<file path="config.mk">
export PLATFORM = asap7
export DESIGN_NAME = bilinear_fetch_interp
export DESIGN_NICKNAME = d
export VERILOG_FILES = /design/src/rtl/bilinear_fetch_interp_pkg.sv /design/src/rtl/bilinear_fetch_interp_lerp_dp.sv /design/src/rtl/bilinear_fetch_interp.sv
export SDC_FILE = /design/constraint.sdc
export NUM_CORES = 1
export LEC_CHECK = 0
export BUFFER_PORTS_ARGS = -buffer_cell BUFx2_ASAP7_75t_R
export CELL_PAD_IN_SITES_DETAIL_PLACEMENT = 2
export CELL_PAD_IN_SITES_GLOBAL_PLACEMENT = 2
export CORE_UTILIZATION = 45
export CORNER = WC
export CTS_BUF_LIST = BUFx8_ASAP7_75t_R
export CTS_CLUSTER_DIAMETER = 10
export DETAILED_ROUTE_END_ITERATION = 7
export GPL_ROUTABILITY_DRIVEN = 0
export PLACE_DENSITY_LB_ADDON = 0.15
export SLEW_MARGIN = 40
export SYNTH_ARGS = -nofsm -noshare
export SYNTH_HDL_FRONTEND = slang
export SYNTH_SLANG_ARGS = --single-unit
</file>
<file path="constraint.sdc">
# times in ps, capacitances in fF
create_clock -name clk -period 5620 [get_ports clk]
set_clock_uncertainty 10 [all_clocks]
set_input_delay 843 -clock clk [delete_from_list [all_inputs] [get_ports clk]]
set_output_delay 843 -clock clk [all_outputs]
set_load 10 [all_outputs]
</file>
<file path="src/rtl/bilinear_fetch_interp_pkg.sv">
// Shared types and helpers for the bilinear fetch/interpolate block.
// Holds the FSM state type, default geometry and the coordinate clamp rule.
package bilineal_pkg;

    localparam int unsigned DEF_IMG_W   = 64;
    localparam int unsigned DEF_IMG_H   = 64;
    localparam int unsigned DEF_FRAC_W  = 8;
    localparam int unsigned DEF_COORD_W = 16;

    typedef enum logic [2:0] {
        ST_IDLE,
        ST_F0,
        ST_F1,
        ST_F2,
        ST_F3,
        ST_CAP,
        ST_CALC,
        ST_OUT
    } bl_state_e;

    typedef struct packed {
        logic [31:0] idx0;
        logic [31:0] idx1;
        logic        frac_zero;
    } clamp_t;

    // Coordinates at or past the last row/column pin to it and drop the fraction.
    function automatic clamp_t clamp_coord(input logic [31:0] int_part,
                                           input logic [31:0] limit);
        clamp_t r;
        r.frac_zero = (int_part >= limit - 32'd1);
        r.idx0      = r.frac_zero ? (limit - 32'd1) : int_part;
        r.idx1      = ((r.idx0 + 32'd1) >= limit) ? (limit - 32'd1) : (r.idx0 + 32'd1);
        return r;
    endfunction

endpackage

</file>
<file path="src/rtl/bilinear_fetch_interp_lerp_dp.sv">
// Combinational bilinear blend of four 8-bit pixels with round-half-up.
// Weights are S-f and f with S = 2^FRAC_W; the result always fits in 8 bits.
module bilinear_lerp_dp
    import bilineal_pkg::*;
#(
    parameter int unsigned FRAC_W = DEF_FRAC_W
) (
    input  logic [7:0]        p00_i,
    input  logic [7:0]        p01_i,
    input  logic [7:0]        p10_i,
    input  logic [7:0]        p11_i,
    input  logic [FRAC_W-1:0] fx_i,
    input  logic [FRAC_W-1:0] fy_i,
    output logic [7:0]        pix_o
);

    localparam int unsigned TW = 8 + FRAC_W + 1;
    localparam int unsigned AW = TW + FRAC_W + 1;

    localparam logic [FRAC_W:0] S    = {1'b1, {FRAC_W{1'b0}}};
    localparam logic [AW-1:0]   HALF = {{(AW - 2*FRAC_W){1'b0}}, 1'b1, {(2*FRAC_W - 1){1'b0}}};

    logic [FRAC_W:0] wx0, wx1, wy0, wy1;
    logic [TW-1:0]   top, bot;
    logic [AW-1:0]   acc;
    logic            unused_acc_bits;

    always_comb begin
        wx0 = {1'b0, fx_i};
        wx1 = S - wx0;
        wy0 = {1'b0, fy_i};
        wy1 = S - wy0;
        top = TW'(p00_i) * TW'(wx1) + TW'(p01_i) * TW'(wx0);
        bot = TW'(p10_i) * TW'(wx1) + TW'(p11_i) * TW'(wx0);
        acc = AW'(top) * AW'(wy1) + AW'(bot) * AW'(wy0) + HALF;
    end

    assign pix_o           = acc[2*FRAC_W +: 8];
    assign unused_acc_bits = ^{acc[AW-1:2*FRAC_W+8], acc[2*FRAC_W-1:0]};

endmodule

</file>
<file path="src/rtl/bilinear_fetch_interp.sv">
// Sequential bilinear sampler: fetches four neighbours over one 1-cycle-latency
// RAM read port, blends them, and presents one pixel on a valid/ready output.
module bilinear_fetch_interp
    import bilineal_pkg::*;
#(
    parameter int unsigned ADDR_W  = 12,
    parameter int unsigned IMG_W   = DEF_IMG_W,
    parameter int unsigned IMG_H   = DEF_IMG_H,
    parameter int unsigned FRAC_W  = DEF_FRAC_W,
    parameter int unsigned COORD_W = DEF_COORD_W
) (
    input  logic               clk,
    input  logic               rst,
    input  logic               req_valid,
    output logic               req_ready,
    input  logic [COORD_W-1:0] req_x,
    input  logic [COORD_W-1:0] req_y,
    output logic [ADDR_W-1:0]  raddr,
    input  logic [7:0]         rdata,
    output logic               out_valid,
    input  logic               out_ready,
    output logic [7:0]         out_pix,
    output logic               busy
);

    localparam int unsigned XW = $clog2(IMG_W);
    localparam int unsigned YW = $clog2(IMG_H);

    bl_state_e         state_q, state_d;
    logic [XW-1:0]     x0_q, x1_q;
    logic [YW-1:0]     y0_q, y1_q;
    logic [FRAC_W-1:0] fx_q, fy_q;
    logic [7:0]        p00_q, p01_q, p10_q, p11_q;
    logic [7:0]        out_pix_q;
    logic [7:0]        lerp_pix;

    clamp_t            cx, cy;
    logic              unused_clamp_hi;
    logic [ADDR_W-1:0] a00, a01, a10, a11;

    assign cx = clamp_coord(32'(req_x >> FRAC_W), 32'(IMG_W));
    assign cy = clamp_coord(32'(req_y >> FRAC_W), 32'(IMG_H));
    assign unused_clamp_hi = ^{cx.idx0[31:XW], cx.idx1[31:XW], cy.idx0[31:YW], cy.idx1[31:YW]};

    // Row-major address as a plain concatenation since both dimensions are powers of two.
    assign a00 = ADDR_W'({y0_q, x0_q});
    assign a01 = ADDR_W'({y0_q, x1_q});
    assign a10 = ADDR_W'({y1_q, x0_q});
    assign a11 = ADDR_W'({y1_q, x1_q});

    bilinear_lerp_dp #(
        .FRAC_W(FRAC_W)
    ) u_lerp (
        .p00_i(p00_q),
        .p01_i(p01_q),
        .p10_i(p10_q),
        .p11_i(p11_q),
        .fx_i (fx_q),
        .fy_i (fy_q),
        .pix_o(lerp_pix)
    );

    always_comb begin
        state_d   = state_q;
        req_ready = 1'b0;
        out_valid = 1'b0;
        busy      = 1'b1;
        raddr     = '0;
        case (state_q)
            ST_IDLE: begin
                req_ready = 1'b1;
                busy      = 1'b0;
                if (req_valid) state_d = ST_F0;
            end
            ST_F0: begin
                raddr   = a00;
                state_d = ST_F1;
            end
            ST_F1: begin
                raddr   = a01;
                state_d = ST_F2;
            end
            ST_F2: begin
                raddr   = a10;
                state_d = ST_F3;
            end
            ST_F3: begin
                raddr   = a11;
                state_d = ST_CAP;
            end
            ST_CAP: begin
                raddr   = a11;
                state_d = ST_CALC;
            end
            ST_CALC: begin
                state_d = ST_OUT;
            end
            ST_OUT: begin
                out_valid = 1'b1;
                if (out_ready) state_d = ST_IDLE;
            end
            default: state_d = ST_IDLE;
        endcase
    end

    // Each fetch state captures the data for the address presented one state earlier.
    always_ff @(posedge clk) begin
        if (rst) begin
            state_q   <= ST_IDLE;
            x0_q      <= '0;
            x1_q      <= '0;
            y0_q      <= '0;
            y1_q      <= '0;
            fx_q      <= '0;
            fy_q      <= '0;
            p00_q     <= '0;
            p01_q     <= '0;
            p10_q     <= '0;
            p11_q     <= '0;
            out_pix_q <= '0;
        end else begin
            state_q <= state_d;
            case (state_q)
                ST_IDLE: begin
                    if (req_valid && req_ready) begin
                        x0_q <= cx.idx0[XW-1:0];
                        x1_q <= cx.idx1[XW-1:0];
                        y0_q <= cy.idx0[YW-1:0];
                        y1_q <= cy.idx1[YW-1:0];
                        fx_q <= cx.frac_zero ? '0 : req_x[FRAC_W-1:0];
                        fy_q <= cy.frac_zero ? '0 : req_y[FRAC_W-1:0];
                    end
                end
                ST_F1:   p00_q     <= rdata;
                ST_F2:   p01_q     <= rdata;
                ST_F3:   p10_q     <= rdata;
                ST_CAP:  p11_q     <= rdata;
                ST_CALC: out_pix_q <= lerp_pix;
                default: ;
            endcase
        end
    end

    assign out_pix = out_pix_q;

endmodule

</file>
<file path="asap7_excerpts/config.mk">
# Excerpt of asap7/config.mk
# A value set with ?= is a default, which the design's own settings replace.
export DONT_USE_CELLS          = *x1p*_ASAP7* *xp*_ASAP7*
export DONT_USE_CELLS          += SDF* ICG*
export IO_PLACER_H             ?= M4
export IO_PLACER_V             ?= M5
export PLACE_DENSITY ?= 0.60
export MIN_ROUTING_LAYER       ?= M2
export MIN_CLK_ROUTING_LAYER   ?= M4
export MAX_ROUTING_LAYER       ?= M7
</file>
<file path="asap7_excerpts/tech.lef">
# Excerpt of asap7/lef/asap7_tech_1x_201209.lef
LAYER M2
  TYPE ROUTING ;
  DIRECTION HORIZONTAL ;
  WIDTH 0.018 ;
  PITCH 0.045 0.036 ;
END M2
LAYER M3
  TYPE ROUTING ;
  DIRECTION VERTICAL ;
  PITCH 0.036 ;
  WIDTH 0.018 ;
END M3
LAYER M4
  TYPE ROUTING ;
  DIRECTION HORIZONTAL ;
  PITCH 0.048 ;
  WIDTH 0.024 ;
END M4
LAYER M5
  TYPE ROUTING ;
  DIRECTION VERTICAL ;
  PITCH 0.048 ;
  WIDTH 0.024 ;
END M5
LAYER M6
  TYPE ROUTING ;
  DIRECTION HORIZONTAL ;
  PITCH 0.064 ;
  WIDTH 0.032 ;
END M6
LAYER M7
  TYPE ROUTING ;
  DIRECTION VERTICAL ;
  PITCH 0.064 ;
  WIDTH 0.032 ;
  TYPE ROUTING ;
  DIRECTION VERTICAL ;
END M7
# Excerpt of asap7/lef/asap7sc7p5t_28_R_1x_220121a.lef
SITE asap7sc7p5t
  CLASS CORE ;
  SIZE 0.054 BY 0.270 ;
END asap7sc7p5t
</file>
<file path="asap7_excerpts/setRC.tcl">
# Excerpt of asap7/setRC.tcl
# kohm/um and fF/um, for estimates until the routed wires are extracted.
set_layer_rc -layer M2 -resistance 4.62311E-02 -capacitance 1.84542E-01
set_layer_rc -layer M3 -resistance 3.63251E-02 -capacitance 1.53955E-01
set_layer_rc -layer M4 -resistance 2.03083E-02 -capacitance 1.89434E-01
set_layer_rc -layer M5 -resistance 1.93005E-02 -capacitance 1.71593E-01
set_layer_rc -layer M6 -resistance 1.18619E-02 -capacitance 1.76146E-01
set_layer_rc -layer M7 -resistance 1.25311E-02 -capacitance 1.47030E-01
set_wire_rc -signal -resistance 3.23151E-02 -capacitance 1.73323E-01
set_wire_rc -clock -resistance 5.13971E-02 -capacitance 1.44549E-01
</file>
<file path="asap7_excerpts/cells.lib">
/* Parts of the Liberty data used for synthesis and timing (excerpt, values as in the source).
   Cells: for some kinds of gate, the type with the most instances after synthesis (run 1). Some
   cells of the worst setup path after synthesis (run 1) are included. Some of that path's arcs have
   their delay table, with only the index points near the path's slews and loads. Where several
   tables fit an arc's edges, the slowest sets its delay; tables that set no delay on this path are
   left out. The other tables are samples, cut to their first index points. All files have the units
   and conditions of the first. Other cells, attributes and tables are omitted. */
/* asap7/lib/NLDM/asap7sc7p5t_INVBUF_RVT_SS_nldm_220122.lib.gz */
library (asap7sc7p5t_INVBUF_RVT_SS_nldm_211120) {
  delay_model : table_lookup;
  capacitive_load_unit (1,ff);
  leakage_power_unit : "1pW";
  time_unit : "1ps";
  voltage_unit : "1V";
  input_threshold_pct_fall : 50;
  input_threshold_pct_rise : 50;
  nom_temperature : 100;
  nom_voltage : 0.63;
  output_threshold_pct_fall : 50;
  output_threshold_pct_rise : 50;
  slew_lower_threshold_pct_fall : 10;
  slew_lower_threshold_pct_rise : 10;
  slew_upper_threshold_pct_fall : 90;
  slew_upper_threshold_pct_rise : 90;
  operating_conditions (PVT_0P63V_100C) {
    process : 1;
    temperature : 100;
    voltage : 0.63;
  }
  lu_table_template (delay_template_7x7_x1) {
    variable_1 : input_net_transition;
    variable_2 : total_output_net_capacitance;
  }
  cell (BUFx2_ASAP7_75t_R) {
    area : 0.0729;
    pin (Y) {
      direction : output;
      function : "A";
      timing () {
        related_pin : "A";
        timing_sense : positive_unate;
        timing_type : combinational;
        cell_fall (delay_template_7x7_x1) {
          index_1 ("10, 20, 40, 80, 160");
          index_2 ("2.88, 5.76, 11.52");
          values ( \
            "33.9744, 41.8852, 56.3616", \
            "37.607, 45.5072, 60.0092", \
            "44.6455, 52.5143, 66.8659", \
            "56.051, 64.2226, 78.8034", \
            "71.0918, 79.6918, 94.6481" \
          );
        }
      }
    }
    pin (A) {
      direction : input;
      capacitance : 0.5065;
      rise_capacitance : 0.5065;
      fall_capacitance : 0.506375;
    }
  }
  cell (INVx1_ASAP7_75t_R) {
    area : 0.04374;
    leakage_power () {
      value : 707.158;
    }
    pin (Y) {
      direction : output;
      function : "!A";
      timing () {
        related_pin : "A";
        timing_sense : negative_unate;
        timing_type : combinational;
        cell_fall (delay_template_7x7_x1) {
          index_1 ("20, 40, 80, 160");
          index_2 ("0.72, 1.44, 2.88");
          values ( \
            "13.3213, 17.2632, 24.2587", \
            "17.9629, 23.5335, 31.9242", \
            "24.2246, 32.2549, 44.0278", \
            "32.7812, 43.8698, 60.0924" \
          );
        }
      }
    }
    pin (A) {
      direction : input;
      capacitance : 0.578766;
      rise_capacitance : 0.578766;
      fall_capacitance : 0.578112;
    }
  }
}
/* asap7/lib/NLDM/asap7sc7p5t_SIMPLE_RVT_SS_nldm_211120.lib.gz */
library (asap7sc7p5t_SIMPLE_RVT_SS_nldm_211120) {
  lu_table_template (delay_template_7x7_x1) {
    variable_1 : input_net_transition;
    variable_2 : total_output_net_capacitance;
  }
  power_lut_template (power_template_7x7_x1) {
    variable_1 : input_transition_time;
    variable_2 : total_output_net_capacitance;
  }
  cell (FAx1_ASAP7_75t_R) {
    area : 0.20412;
    leakage_power () {
      value : 2874.07;
    }
    pin (CON) {
      direction : output;
      function : "(!A * !B) + (!A * !CI) + (!B * !CI)";
      internal_power () {
        related_pin : "CI";
        when : "(!A * B)";
        rise_power (power_template_7x7_x1) {
          index_1 ("5, 10, 20");
          index_2 ("0.72, 1.44, 2.88");
          values ( \
            "0.164031, 0.164615, 0.165384", \
            "0.163031, 0.16404, 0.165001", \
            "0.160491, 0.161748, 0.163279" \
          );
        }
      }
    }
    pin (SN) {
      direction : output;
      function : "(A * B * !CI) + (A * !B * CI) + (!A * B * CI) + (!A * !B * !CI)";
      timing () {
        related_pin : "CI";
        timing_sense : positive_unate;
        timing_type : combinational;
        when : "(!A * B)";
        cell_fall (delay_template_7x7_x1) {
          index_1 ("5, 10, 20");
          index_2 ("1.44, 2.88, 5.76");
          values ( \
            "78.4025, 122.069, 209.16", \
            "79.6795, 123.472, 210.857", \
            "82.4697, 126.206, 213.681" \
          );
        }
      }
    }
    pin (A) {
      direction : input;
      capacitance : 1.68142;
      rise_capacitance : 1.68142;
      fall_capacitance : 1.67812;
    }
    pin (B) {
      direction : input;
      capacitance : 1.83977;
      rise_capacitance : 1.83875;
      fall_capacitance : 1.83977;
    }
    pin (CI) {
      direction : input;
      capacitance : 1.3961;
      rise_capacitance : 1.3915;
      fall_capacitance : 1.3961;
    }
  }
  cell (NOR2x1_ASAP7_75t_R) {
    area : 0.08748;
    leakage_power () {
      value : 1352.53;
    }
    pin (Y) {
      direction : output;
      function : "(!A * !B)";
    }
    pin (A) {
      direction : input;
      capacitance : 0.940205;
      rise_capacitance : 0.913092;
      fall_capacitance : 0.940205;
    }
    pin (B) {
      direction : input;
      capacitance : 0.955654;
      rise_capacitance : 0.955654;
      fall_capacitance : 0.953931;
    }
  }
  cell (XNOR2x1_ASAP7_75t_R) {
    area : 0.17496;
    pin (Y) {
      direction : output;
      function : "(A * B) + (!A * !B)";
      timing () {
        related_pin : "A";
        timing_sense : positive_unate;
        timing_type : combinational;
        when : "B";
        cell_rise (delay_template_7x7_x1) {
          index_1 ("20, 40");
          index_2 ("0.72, 1.44, 2.88");
          values ( \
            "32.1483, 35.2564, 40.7383", \
            "38.2781, 41.4944, 47.0468" \
          );
        }
      }
    }
    pin (A) {
      direction : input;
      capacitance : 1.3931;
      rise_capacitance : 1.38115;
      fall_capacitance : 1.3931;
    }
    pin (B) {
      direction : input;
      capacitance : 1.40192;
      rise_capacitance : 1.39616;
      fall_capacitance : 1.40192;
    }
  }
}
</file>
=== Yosys cells after proc, flatten, opt, wreduce, memory -nomap -nowiden ===
Index checks and enable logic that the tools add are counted.

* Word-level logic and storage cells: 57
* Register bits: 83
* Bits of input ports: 44
* Output and inout port bits: 23

* Mux-type cells: 13
* Reduce and logical (&&, ||, !) cells: 5
* Equal/unequal tests: 9
* Multipliers: 6
* Add/sub/neg operators: 8
* $lt $le $gt $ge: 4

{| class="wikitable"
|+ Operator list
! kind !! count
|-
| case mux 12 bit (4 select lines) || 1
|-
| adder 17 x 16 -> 17 bit || 2
|-
| multiplier 8 x 9 -> 17 bit || 2
|-
| multiplier 8 x 8 -> 16 bit || 2
|-
| 2-to-1 mux 8 bit || 4
|-
| adder 24 x 16 -> 24 bit, second input constant || 1
|-
| adder 24 bit || 1
|-
| multiplier 17 x 8 -> 24 bit || 1
|-
| multiplier 17 x 9 -> 24 bit || 1
|-
| case mux 3 bit (8 select lines) || 1
|-
| adder 8 x 1 -> 9 bit, second input constant || 2
|-
| greater-or-equal comparator 9 x 7 -> 1 bit, second input constant || 2
|-
| subtractor 9 x 8 -> 9 bit, first input constant || 2
|-
| greater-or-equal comparator 8 x 6 -> 1 bit, second input constant || 2
|-
| equality test 3 bit, second input constant || 4
|-
| 2-to-1 mux 6 bit || 2
|-
| equality test 3 x 2 -> 1 bit, second input constant || 2
|-
| 2-to-1 mux 3 bit || 2
|-
| inequality test 2 bit, second input constant || 2
|-
| AND reduction 2 bit || 2
|-
| equality test 3 x 1 -> 1 bit, second input constant || 1
|-
| zero test 3 bit || 1
|-
| 2-to-1 mux 1 bit || 3
|-
| OR reduction 2 bit || 1
|-
| logical AND 1 bit || 1
|}

=== Logic depth before layout (Yosys ltp) ===
Gate-level depths: netlist (run 1).

* Depth after elaboration: 6
* Gate-level depth with buffers: 50
* Depth with buffers taken out: 47

=== Hierarchy ===
Synthesis (run 1) repeated with hierarchy kept, for this count alone.

* Cells, all modules: 2961
* Area total of the unflattened synthesis: 320.104 µm²

{| class="wikitable"
|+ By module, submodules not included
! module !! instances !! area each (µm²) !! sequential area each (µm²) !! cells each
|-
| bilinear_lerp_dp || 1 || 260.355 || 0.000 || 2495
|-
| bilinear_fetch_interp || 1 || 59.749 || 24.203 || 466
|}

=== Worst setup path before layout (run 1) ===
OpenSTA, ideal clock, no wires.

* Path type: reg2reg
* Start point: register fx_q[0]
* End point: register out_pix_q[7] (netlist: out_pix[7])
* Stages on the path, launching flop included: 47
* Clock period less this slack: 2578.1 ps
* Arrival: 2539.7 ps
* Buffers on the path: 5
* Setup time: 28.4 ps
* Slack: 3041.9 ps
* Data required time: 5581.6 ps
* Cell sequence: DFFHQNx1 > BUFx2 > BUFx2 > AND3x1 > XNOR2x2 > BUFx2 > BUFx2 > OR2x2 > FAx1 > FAx1 > INVx1 > FAx1 > INVx1 > FAx1 > INVx1 > FAx1 > INVx1 > FAx1 > (+11 left out) > FAx1 > INVx1 > FAx1 > INVx1 > FAx1 > INVx1 > FAx1 > INVx1 > FAx1 > FAx1 > INVx1 > MAJx2 > OA21x2 > OA21x2 > OAI22x1 > AO31x2 > XNOR2x1 > OA21x2

* Word-level cells in the longest chain between the ends: 6
* Elaborated cells between the ends (all ways): 11
* Those cells by class: 5 x add/sub; 6 x mul

{| class="wikitable"
|+ RTL lines
! element !! line !! source
|-
| start, declared || bilinear_fetch_interp.sv:32 || <nowiki>logic [FRAC_W-1:0] fx_q, fy_q;</nowiki>
|-
| start signal, assigned || bilinear_fetch_interp.sv:130 || <nowiki>fx_q <= cx.frac_zero ? '0 : req_x[FRAC_W-1:0];</nowiki>
|-
| subtractor 9 x 8 -> 9 bit || bilinear_fetch_interp_lerp_dp.sv:30 || <nowiki>wx1 = S - wx0;</nowiki>
|-
| multiplier 8 x 9 -> 17 bit, on equally long branches || bilinear_fetch_interp_lerp_dp.sv:33, bilinear_fetch_interp_lerp_dp.sv:34 ||
|-
| adder 17 x 16 -> 17 bit, on equally long branches || bilinear_fetch_interp_lerp_dp.sv:33, bilinear_fetch_interp_lerp_dp.sv:34 ||
|-
| multiplier 17 x 9 -> 24 bit / multiplier 17 x 8 -> 24 bit (equally long branches) || bilinear_fetch_interp_lerp_dp.sv:35 || <nowiki>acc = AW'(top) * AW'(wy1) + AW'(bot) * AW'(wy0) + HALF;</nowiki>
|-
| adder 24 bit * || bilinear_fetch_interp_lerp_dp.sv:35 ||
|-
| adder 24 x 16 -> 24 bit * || bilinear_fetch_interp_lerp_dp.sv:35 ||
|-
| end signal, assigned || bilinear_fetch_interp.sv:138 || <nowiki>ST_CALC: out_pix_q <= lerp_pix;</nowiki>
|-
| end, declared || bilinear_fetch_interp.sv:34 || <nowiki>logic [7:0] out_pix_q;</nowiki>
|}

Every way passes the cells marked *; elsewhere a longest branch is shown, timed or not.
A chain may end at the register's enable or synchronous reset.

=== Final worst setup path (run 1) ===
* Start point: register fx_q[6]
* End point: register out_pix_q[5] (netlist: out_pix[5])

Same word-level chain as after synthesis.

=== The excerpt's cells in the synthesized netlist (run 1) ===
{| class="wikitable"
|+ Cells by type
! cell !! count !! total area (µm²)
|-
| INVx1 || 734 || 32.105
|-
| NOR2x1 || 403 || 35.254
|-
| FAx1 || 382 || 77.974
|-
| BUFx2 || 213 || 15.528
|-
| XNOR2x1 || 5 || 0.875
|-
| types not in the excerpt (39) || 1238 || 157.814
|-
| total || 2975 || 319.550
|}

=== Worst setup path after synthesis (run 1), arc by arc ===
OpenSTA, ideal clock, no wires.

* Path type: reg2reg
* Clock arrival at the launching flip-flop: 0.0 ps

{| class="wikitable"
|+ Arc by arc
! cell !! pins !! transitions !! input transition (ps) !! fanout !! load capacitance (fF) !! cell delay (ps)
|-
| DFFHQNx1 || CLK -> QN || rise -> rise || 0.0 || 6 || 3.06 || 88.6
|-
| BUFx2 || A -> Y || rise -> rise || 61.3 || 10 || 5.34 || 55.8
|-
| BUFx2 || A -> Y || rise -> rise || 44.3 || 10 || 5.83 || 53.0
|-
| AND3x1 || A -> Y || rise -> rise || 47.1 || 2 || 1.78 || 52.2
|-
| XNOR2x2 || B -> Y || rise -> fall || 35.1 || 2 || 1.46 || 60.1
|-
| BUFx2 || A -> Y || fall -> fall || 19.6 || 10 || 7.38 || 49.4
|-
| BUFx2 || A -> Y || fall -> fall || 43.3 || 10 || 7.25 || 57.2
|-
| OR2x2 || B -> Y || fall -> fall || 43.0 || 1 || 1.40 || 45.6
|-
| FAx1 || CI -> SN || fall -> fall || 17.8 || 1 || 1.84 || 94.0
|-
| FAx1 || B -> CON || fall -> rise || 67.7 || 1 || 0.58 || 47.0
|-
| FAx1 || CON -> SN || rise -> fall || 61.2 || 1 || 0.58 || 26.8
|-
| INVx1 || A -> Y || fall -> rise || 44.4 || 1 || 1.68 || 29.6
|-
| (+29 left out) || n/a || n/a || n/a || n/a || n/a || n/a
|-
| INVx1 || A -> Y || rise -> fall || 53.3 || 1 || 1.84 || 29.1
|-
| FAx1 || B -> CON || fall -> rise || 31.0 || 4 || 2.76 || 65.4
|-
| FAx1 || CON -> SN || rise -> fall || 108.9 || 1 || 1.68 || 48.0
|-
| FAx1 || A -> SN || fall -> rise || 64.6 || 4 || 2.61 || 119.3
|-
| INVx1 || A -> Y || rise -> fall || 138.8 || 1 || 0.56 || 28.2
|-
| MAJx2 || A -> Y || fall -> fall || 33.2 || 4 || 2.53 || 51.4
|-
| OA21x2 || A2 -> Y || fall -> fall || 26.4 || 1 || 0.54 || 38.9
|-
| OA21x2 || A2 -> Y || fall -> fall || 16.8 || 1 || 1.12 || 38.2
|-
| OAI22x1 || A2 -> Y || fall -> rise || 17.9 || 1 || 0.86 || 20.1
|-
| AO31x2 || B -> Y || rise -> rise || 34.1 || 1 || 1.38 || 42.4
|-
| XNOR2x1 || A -> Y || rise -> rise || 20.3 || 1 || 0.54 || 31.5
|-
| OA21x2 || A2 -> Y || rise -> rise || 22.2 || 1 || 0.52 || 31.5
|}

* Arrival: 2539.7 ps
* Data required time: 5581.6 ps
* Slack: 3041.9 ps

==> results.py, run 1 <==
metrics = {
    "die": {
        "ios": 67,
        "dieArea_um2": 821,
        "fp.coreArea_um2": 703,
        "initial_utilization": 0.455,
        "fp.dieW_um": 28.6,
        "die_y_um": 28.6,
        "row_count": 98,
    },
    "route": {
        "drtAntennaViolNets": 0,
        "routed_via_density": 7.09,
        "routed-wl-m3_mm": 4.63,
        "wl_m4_um": 370,
        "m2Wirelength_mm": 3.09,
        "drcViolationCount": 0,
        "wl_per_cell_um": 2.57,
        "firstDrtPassIters": 4,
        "vias": 22591,
        "wirelength_mm": 8.20,
        "dr.first_iter.drc_count": 484,
    },
    "grt": {
        "grt_first_pass_wirelength_mm": 12.7,
        "grt_start_max_net_pins": 47,
        "grt_pass1_vias": 23522,
        "grt_overflow": 0,
        "track_usage": 0.121,
    },
    "cells_and_area": {
        "nFillCells": 4994,
        "stdcell_area_um2": 327,
        "diodes": 0,
        "nets": 3363,
        "drive_gt1_frac": 0.294,
        "syn_to_final_growth_pct": 2.47,
    },
    "critical_path": {
        "crit_slowest_cell": "DFFHQNx1",
        "cpPeakStageDelay_ps": 145,
        "worstSetupPathType": "reg -> reg",
        "worstRegToRegCells": 44,
        "path_max_fanout": 14,
        "reg2reg_to": "out_pix[5]",
        "crit_top_cell": "FAx1",
        "required_ps": 5678,
        "worstPathArrival_ps": 2766,
        "crit_start": "fx_q[6]",
        "reg2reg_setup_slack_ps": 2912,
        "cp-end-kind": "flop",
        "critPathLaunchType": "flop",
        "reg2reg_from": "fx_q[6]",
    },
    "timing": {
        "timing.fmax_ghz": 0.369,
        "rsz0062_at_grt": "no",
        "max_slew_margin": 0.407,
        "finalHoldViolCount": 0,
        "period_minus_slack_ps": 2708,
        "worstMarginPinSlew_ps": 190,
        "fin_crit_sh": 0.482,
        "finalSetupViolCount": 0,
        "drv_slew": 0,
        "finalSetupTns_ps": 0,
        "hold_ws_ps": 81.1,
    },
    "yosys": {
        "synthTopCellsByArea": "FAx1 (24%), NOR2x1 (11%), INVx1 (10%), XNOR2x2 (9.1%), DFFHQNx1 (7.6%)",
        "synth_area_per_cell_um2": 0.107,
        "synth_cells": 2975,
        "synthArstFlopShare": 0,
        "synth-seq-area-share": 0.0757,
        "synth_commonest_cells": "INVx1 (734), NOR2x1 (403), FAx1 (382)",
        "syn_nets": 3401,
        "ys.flop_type": "DFFHQNx1",
        "synth-seq-cells": 83,
        "yosysMostFrequentCell": "INVx1",
        "ys_types": 44,
        "synth_top_area_frac": 0.244,
        "yosysTopAreaCell": "FAx1",
        "syn_area_um2": 320,
        "yosysWarnings": 1,
    },
    "worst_hold_path": {
        "hold_class": "reg -> reg",
        "whs_path_depth": 1,
        "min_to": "x0_q[5]",
        "hp-start": "x0_q[5]",
    },
    "power": {
        "power_density_mw_per_mm2": 233,
        "power_leakage_nw": 4410,
        "worst_ir_drop_vdd_v": 0.000141,
    },
    "run": {
        "drv_cap": 0,
    },
    "place": {
        "dpl_cell_area_um2": 322,
        "numPortBuffers": 66,
        "hpwlAfterDp_mm": 6.75,
    },
    "clocking": {
        "clk_root_buffer_cell": "BUFx8",
        "postCtsResizedCells": 0,
        "clock_latency_ps": 87,
        "hold_buffers": 0,
        "path_clk_slew_ps": 31,
        "cts.sinks": 83,
        "clk_path_buf_depth": 2,
        "postCtsSetupRepairBufs": 0,
        "htreeDepth": 3,
        "numCtsBuffers": 9,
        "cts_tree": "built",
    },
    "run_status": {
        "status": "completed",
    },
}
-- layout make-up --
class	instances	area, µm²	area share
clock inverter	7	1.39	0.00423
tie	1	0.0437	0.000134
tap	246	7.17	0.0219
multi-input combinational	1933	247	0.753
inverter	735	32.2	0.0984
sequential	83	24.5	0.0747
clock buffer	9	1.57	0.00481
timing repair buffer	174	14.0	0.0427
-- layer usage --
| layer | vias to the layer above | track usage | share of wire |
|---|---|---|---|
| M2 | 13818 | 0.270 | 0.38 |
| M6 | 0 | 0 | 0 |
| M7 | - | 0 | 0 |
| M5 | 0 | 0.0134 | 0.013 |
| M4 | 64 | 0.0108 | 0.045 |
| M1 | 7982 | - | - |
| M3 | 727 | 0.284 | 0.56 |
-- stage by stage --
| stage | setup slack (ps) | std cells | utilization | total power [mW] |
|---|---|---|---|---|
| finish | 2912 | 3188 | 0.466 | 0.0763 |
| global route | 2791 | 3188 | 0.466 | 0.0792 |
| CTS | 2862 | 3160 | 0.462 | 0.0762 |
| detailed placement | 2858 | 3144 | 0.458 | 0.0644 |
| global placement | 2903 | 3109 | 0.453 | 0.0625 |
| floorplan | 3042 | 2975 | - | 0.0585 |
-- critical path, delay by kind of cell, from the launching register on --
family	cells	cell delay (ps)
simple gates	5	298
xor+xnor	4	308
fa+ha+maj	13	1028
compound gates	12	485
buf+inv	10	396
flops	1	145
-- cell families (layout without fill, tap and decap cells) --
kind of cell	after synthesis	in the layout	synth area share
AOI/OAI and AO/OA	329	329	0.123
buffers and inverters	958	925	0.152
DFF	83	83	0.0757
adders and majority gates	448	448	0.271
other	1	1	0.000137
and+or+nand+nor	902	902	0.250
xor gates and xnor gates	254	254	0.128
-- cell usage in the layout, fill, tap and decap left out, types with 28 or more instances in the layout --
cell,n
OAI22x1,29
AND3x1,50
OA211x2,87
AO21x1,64
XOR2x2,68
OR2x2,120
BUFx2,132
NOR2x1,403
DFFHQNx1,67
FAx1,382
OR3x1,95
AND2x2,73
NAND2x1,113
XNOR2x2,181
BUFx3,28
INVx1,732
OA21x2,39
MAJx2,66
-- power by group --
part	internal, mW	switching (mW)
Combinational	0.0171	0.0263
Clock	0.00505	0.00681
Sequential	0.0151	0.00145
Total	0.0373	0.0346
-- sequential cells by signal, indices dropped and copies added (netlist names) --
signal,count
p10_q,8
p11_q,8
x1_q,6
x0_q,6
p00_q,8
out_pix,8
state_q,3
fy_q,8
p01_q,8
y1_q,6
y0_q,6
fx_q,8
-- how the worst max path moves through the flow --
stage	endpoint	slack [ps]
global placement	out_pix[5]	2903
floorplan	out_pix[7]	3042
finish	out_pix[5]	2912
detailed placement	out_pix[5]	2858
global route	out_pix[7]	2791
CTS	out_pix[5]	2862
No activity file was read; power rests on OpenSTA's default activity.
==> run 2, diff against run 1 <==
Settings changed: CORE_UTILIZATION 45 to 41.
Clock period 5620 ps to 2740 ps, I/O delays scaled along.
==> run 2 against run 1 <==
Net effect:
- clock power up 100%
- via count up 0.19%
- critical path depth unchanged
- design area up 0.39%
- hold slack better by 1.4 ps
- sequential power up 100%
- first-iteration DRC count up 0.62%
- maximum frequency up 3.5%
- critical path type unchanged
- largest cell class unchanged
==> results.py, run 2 (same netlist as run 1, synthesis figures left out) <==
metrics = {
    "run_status": {
        "status": "completed",
    },
    "critical_path": {
        "critPathLaunchType": "flop",
        "worstPathArrival_ps": 2671,
        "cpPeakStageDelay_ps": 147,
        "path_max_fanout": 22,
        "crit_buf_inv": 10,
        "cp_num_cells": 44,
        "crit_top_cell": "FAx1",
        "worstSetupPathType": "reg -> reg",
        "required_ps": 2794,
        "worstRegToRegCells": 44,
        "path_delay_family": "adder cells",
        "cp-end-kind": "flop",
        "crit_slowest_cell": "FAx1",
        "reg2reg_setup_slack_ps": 123,
    },
    "clocking": {
        "cts_tree": "built",
        "numCtsBuffers": 9,
        "cts.sinks": 83,
        "htreeDepth": 3,
        "clk_path_buf_depth": 2,
        "path_clk_slew_ps": 33,
        "clock_latency_ps": 86,
        "clk_root_buffer_cell": "BUFx8",
        "hold_buffers": 0,
    },
    "cells_and_area": {
        "drive_gt1_frac": 0.295,
        "regArea_um2": 24.4,
        "nFillCells": 5272,
        "layout_common_cells": "INVx1 (732), NOR2x1 (403), FAx1 (382)",
        "syn_to_final_growth_pct": 2.87,
        "layout_commonest_cell": "INVx1",
        "multi_input_area_um2": 247,
        "nets": 3368,
        "diodes": 0,
    },
    "route": {
        "dr.first_iter.drc_count": 487,
        "highest_layer": "M5",
        "routed_via_density": 7.06,
        "drtAntennaViolNets": 0,
        "firstDrtPassIters": 4,
        "routed-wl-m3_mm": 4.64,
        "m2Wirelength_mm": 3.21,
        "drcViolationCount": 0,
        "wirelength_mm": 8.37,
        "wl_per_cell_um": 2.61,
        "wl_m4_um": 402,
        "vias": 22635,
    },
    "power": {
        "internal-power_mw": 0.0766,
        "switching_power_mw": 0.0708,
        "pwr-share-comb": 0.617,
        "seqPwrFrac": 0.225,
        "power_frac_clock": 0.158,
        "power_density_mw_per_mm2": 462,
        "worst_ir_drop_vdd_v": 0.000258,
        "power_leakage_nw": 4430,
        "switching_share": 0.466,
    },
    "die": {
        "fp.dieW_um": 29.9,
        "ios": 67,
        "fp.coreArea_um2": 775,
        "dieArea_um2": 895,
        "row_count": 103,
        "initial_utilization": 0.412,
        "die_y_um": 29.9,
    },
    "timing": {
        "timing.fmax_ghz": 0.382,
        "worstMarginPinSlew_ps": 190,
        "finalSetupViolCount": 0,
        "rsz0062_at_grt": "no",
        "drv_slew": 0,
        "fin_crit_sh": 0.955,
        "finalHoldViolCount": 0,
        "finalSetupTns_ps": 0,
        "max_slew_margin": 0.408,
        "hold_ws_ps": 82.5,
        "period_minus_slack_ps": 2617,
    },
    "grt": {
        "grt_overflow": 0,
        "grt_start_max_net_pins": 67,
        "grt_pass1_vias": 23350,
        "track_usage": 0.115,
        "grt_first_pass_wirelength_mm": 12.9,
    },
    "worst_hold_path": {
        "whs_path_depth": 1,
        "hold_class": "reg -> reg",
    },
    "place": {
        "numPortBuffers": 66,
        "hpwlAfterDp_mm": 6.96,
    },
    "run": {
        "drv_cap": 0,
    },
}
==> run 2: cell count changes in the layout (fill, tap and decap cells not counted), sizes merged <==
cell     change
BUF          +5
CKINVDC      +1
INV          -1
==> run 2: power by group through the flow <==
stage	clock, mW	combinational, mW	sequential [mW]
floorplan	0	0.0820	0.0333
global placement	0	0.0897	0.0352
finish	0.0240	0.0936	0.0342
detailed placement	0	0.0927	0.0353
global route	0.0256	0.0981	0.0343
CTS	0.0246	0.0929	0.0342
==> run 2: path summary, 6_finish.rpt <==
kind	to	startpoint
min reg2reg	x0_q[5]	x0_q[5]
max	out_pix[6]	fx_q[2]
min	x0_q[5]	x0_q[5]
max reg2reg	out_pix[6]	fx_q[2]
==> run 2: area by class of cell <==
| type | instances | share of cell area |
|---|---|---|
| Clock buffer | 9 | 0.00479 |
| Clock inverter | 7 | 0.00497 |
| Multi-Input combinational cell | 1933 | 0.750 |
| Timing Repair Buffer | 179 | 0.0448 |
| Tap cell | 258 | 0.0229 |
| Sequential cell | 83 | 0.0743 |
| Inverter | 735 | 0.0979 |
| Tie cell | 1 | 0.000133 |
==> run 2: routing by layer <==
layer,vias to the layer above,GRT usage
M1,7991,-
M2,13784,0.258
M3,783,0.265
M4,77,0.0125
M5,0,0.0127
M6,0,0
M7,-,0
==> run 2: repair_timing <==
| item | 4_1_cts | 5_1_grt |
|---|---|---|
| hold endpoints to repair | 0 | 0 |
| resized for setup | 0 | 1 |
| endpoints found under the setup margin | 0 | 3 |
| setup buffers | 0 | 6 |
==> run 2: metrics by stage <==
step | std cells | setup slack, ps | area (µm²) | util | power [mW]
6_report | 3205 | 123 | 329 | 0.424 | 0.152
5_1_grt | 3205 | 18.9 | 329 | 0.424 | 0.158
4_1_cts | 3177 | 68.9 | 326 | 0.420 | 0.152
3_5_place_dp | 3161 | 74.7 | 322 | 0.416 | 0.128
3_3_place_gp | 3135 | 109 | 320 | 0.413 | 0.125
2_1_floorplan | 2975 | 162 | 320 | - | 0.115
==> run 2: worst reg2reg max path: cells and delay by family (launching register included) <==
kind | cells | stage delay, ps
buffers and inverters | 10 | 408
AOI/OAI and AO/OA | 5 | 196
DFF | 1 | 135
and+or+nand+nor | 6 | 253
adders and majority gates | 21 | 1406
xor gates and xnor gates | 2 | 188
==> run 3, diff against run 2 <==
Settings changed: ABC_CLOCK_PERIOD_IN_PS set to 2740, CORE_ASPECT_RATIO set to 0.75.
==> run 3 against run 2 <==
Net effect:
- count of clock-buffer cells in the layout unchanged
- sequential share of layout area barely moved
- cell count is 0.59% lower
- via count increased by 3.5%
- routed wire length is 4.4% higher
- first-iteration DRC count increased by 9.0%
- critical path depth up 3
- hold slack gained 2.4 ps
- total power is 0.93% higher
- flip-flop and latch count is the same
- combinational power increased by 1%
==> results.py, run 3 (same netlist as run 1, synthesis figures left out) <==
metrics = {
    "run_status": {
        "status": "completed",
    },
    "cells_and_area": {
        "layout_commonest_cell": "INVx1",
        "fin_util": 0.425,
        "drive_gt1_frac": 0.299,
        "diodes": 0,
        "nets": 3384,
        "syn_to_final_growth_pct": 2.76,
        "layout_common_cells": "INVx1 (733), NOR2x1 (403), FAx1 (382)",
        "nFillCells": 5198,
    },
    "timing": {
        "worstMarginPinSlew_ps": 184,
        "period_minus_slack_ps": 2626,
        "fin_crit_sh": 0.958,
        "drv_slew": 0,
        "setup_ws_ps": 114,
        "finalHoldViolCount": 0,
        "finalSetupViolCount": 0,
        "timing.fmax_ghz": 0.381,
        "max_slew_margin": 0.424,
    },
    "run": {
        "drv_cap": 0,
    },
    "route": {
        "dr.first_iter.drc_count": 531,
        "firstDrtPassIters": 4,
        "drcViolationCount": 0,
        "wl_m4_um": 598,
        "drtAntennaViolNets": 0,
        "m2Wirelength_mm": 3.85,
        "wl_per_cell_um": 2.74,
        "vias": 23427,
        "routed_via_density": 7.35,
        "routed-wl-m3_mm": 4.22,
        "wirelength_mm": 8.75,
    },
    "grt": {
        "grt_pass1_vias": 23505,
        "track_usage": 0.118,
        "grt_first_pass_wirelength_mm": 13.3,
        "grt_start_max_net_pins": 52,
        "grt_overflow": 0,
    },
    "die": {
        "fp.coreArea_um2": 773,
        "die_y_um": 26.2,
        "ios": 67,
        "dieArea_um2": 896,
        "row_count": 89,
        "fp.dieW_um": 34.2,
        "initial_utilization": 0.413,
    },
    "critical_path": {
        "path_max_fanout": 19,
        "worstSetupPathType": "reg -> reg",
        "crit_slowest_cell": "DFFHQNx3",
        "worstPathArrival_ps": 2683,
        "path_delay_family": "adder cells",
        "cp-end-kind": "flop",
        "cpPeakStageDelay_ps": 160,
        "crit_buf_inv": 10,
        "critPathLaunchType": "flop",
        "required_ps": 2798,
        "reg2reg_setup_slack_ps": 114,
        "crit_top_cell": "FAx1",
    },
    "power": {
        "power_density_mw_per_mm2": 467,
        "power_leakage_nw": 4430,
        "worst_ir_drop_vdd_v": 0.000275,
        "seqPwrFrac": 0.222,
        "power_frac_clock": 0.158,
        "pwr-share-comb": 0.620,
        "switching_power_mw": 0.0714,
        "internal-power_mw": 0.0774,
        "switching_share": 0.466,
    },
    "worst_hold_path": {
        "hold_class": "reg -> reg",
    },
    "clocking": {
        "cts_tree": "built",
        "postCtsSetupRepairBufs": 0,
        "clk_root_buffer_cell": "BUFx8",
        "numCtsBuffers": 9,
        "cts.sinks": 83,
        "clk_path_buf_depth": 2,
        "clock_latency_ps": 90,
        "postCtsResizedCells": 0,
        "path_clk_slew_ps": 32,
        "htreeDepth": 3,
        "hold_buffers": 0,
    },
    "place": {
        "post-place-ws_ps": 92.8,
        "hpwlAfterDp_mm": 7.26,
        "numPortBuffers": 66,
    },
}
run 3: changes by cell type in the layout (fill, tap and decap cells not counted), sizes merged:
cell	change
BUF	+16
run 3: area by class of cell:
class,count,area (µm²),area share
timing repair buffer,195,15.3,0.0466
tie,1,0.0437,0.000133
clock inverter,7,1.69,0.00515
inverter,735,32.2,0.0980
sequential,83,24.5,0.0745
multi-input combinational,1933,247,0.751
tap,223,6.50,0.0198
clock buffer,9,1.57,0.00480
run 3: path summary, 6_finish.rpt:
kind	from	endpoint	depth (start not counted)
max	fx_q[0]	out_pix[5]	47
min	x0_q[5]	x0_q[5]	1
max reg2reg	fx_q[0]	out_pix[5]	47
min reg2reg	x0_q[5]	x0_q[5]	1
run 3: power by group through the flow:
| stage | sequential, mW | clock [mW] | combinational, mW |
|---|---|---|---|
| after floorplan | 0.0333 | 0 | 0.0820 |
| after global placement | 0.0353 | 0 | 0.0902 |
| after detailed placement | 0.0352 | 0 | 0.0940 |
| after CTS | 0.0342 | 0.0246 | 0.0943 |
| after global routing | 0.0342 | 0.0255 | 0.0993 |
| final | 0.0341 | 0.0242 | 0.0950 |
run 3: metrics by stage:
stage / TNS (ps) / hold slack, ps / instances / instance area [µm²] / power [mW]
after global routing: -1.03 / 88.0 / 3186 / 328 / 0.159
after CTS: 0 / 84.7 / 3168 / 327 / 0.153
final: 0 / 84.9 / 3186 / 328 / 0.153
after detailed placement: 0 / 83.5 / 3152 / 323 / 0.129
after floorplan: 0 / 77.1 / 2975 / 320 / 0.115
after global placement: 0 / 81.1 / 3111 / 320 / 0.125
run 3: per-layer routing:
metal / part of all wire / global-route usage
M2: 0.44 / 0.305
M3: 0.48 / 0.239
M4: 0.068 / 0.0175
M5: 0.0079 / 0.0108
M6: 0 / 0
M7: 0 / 0
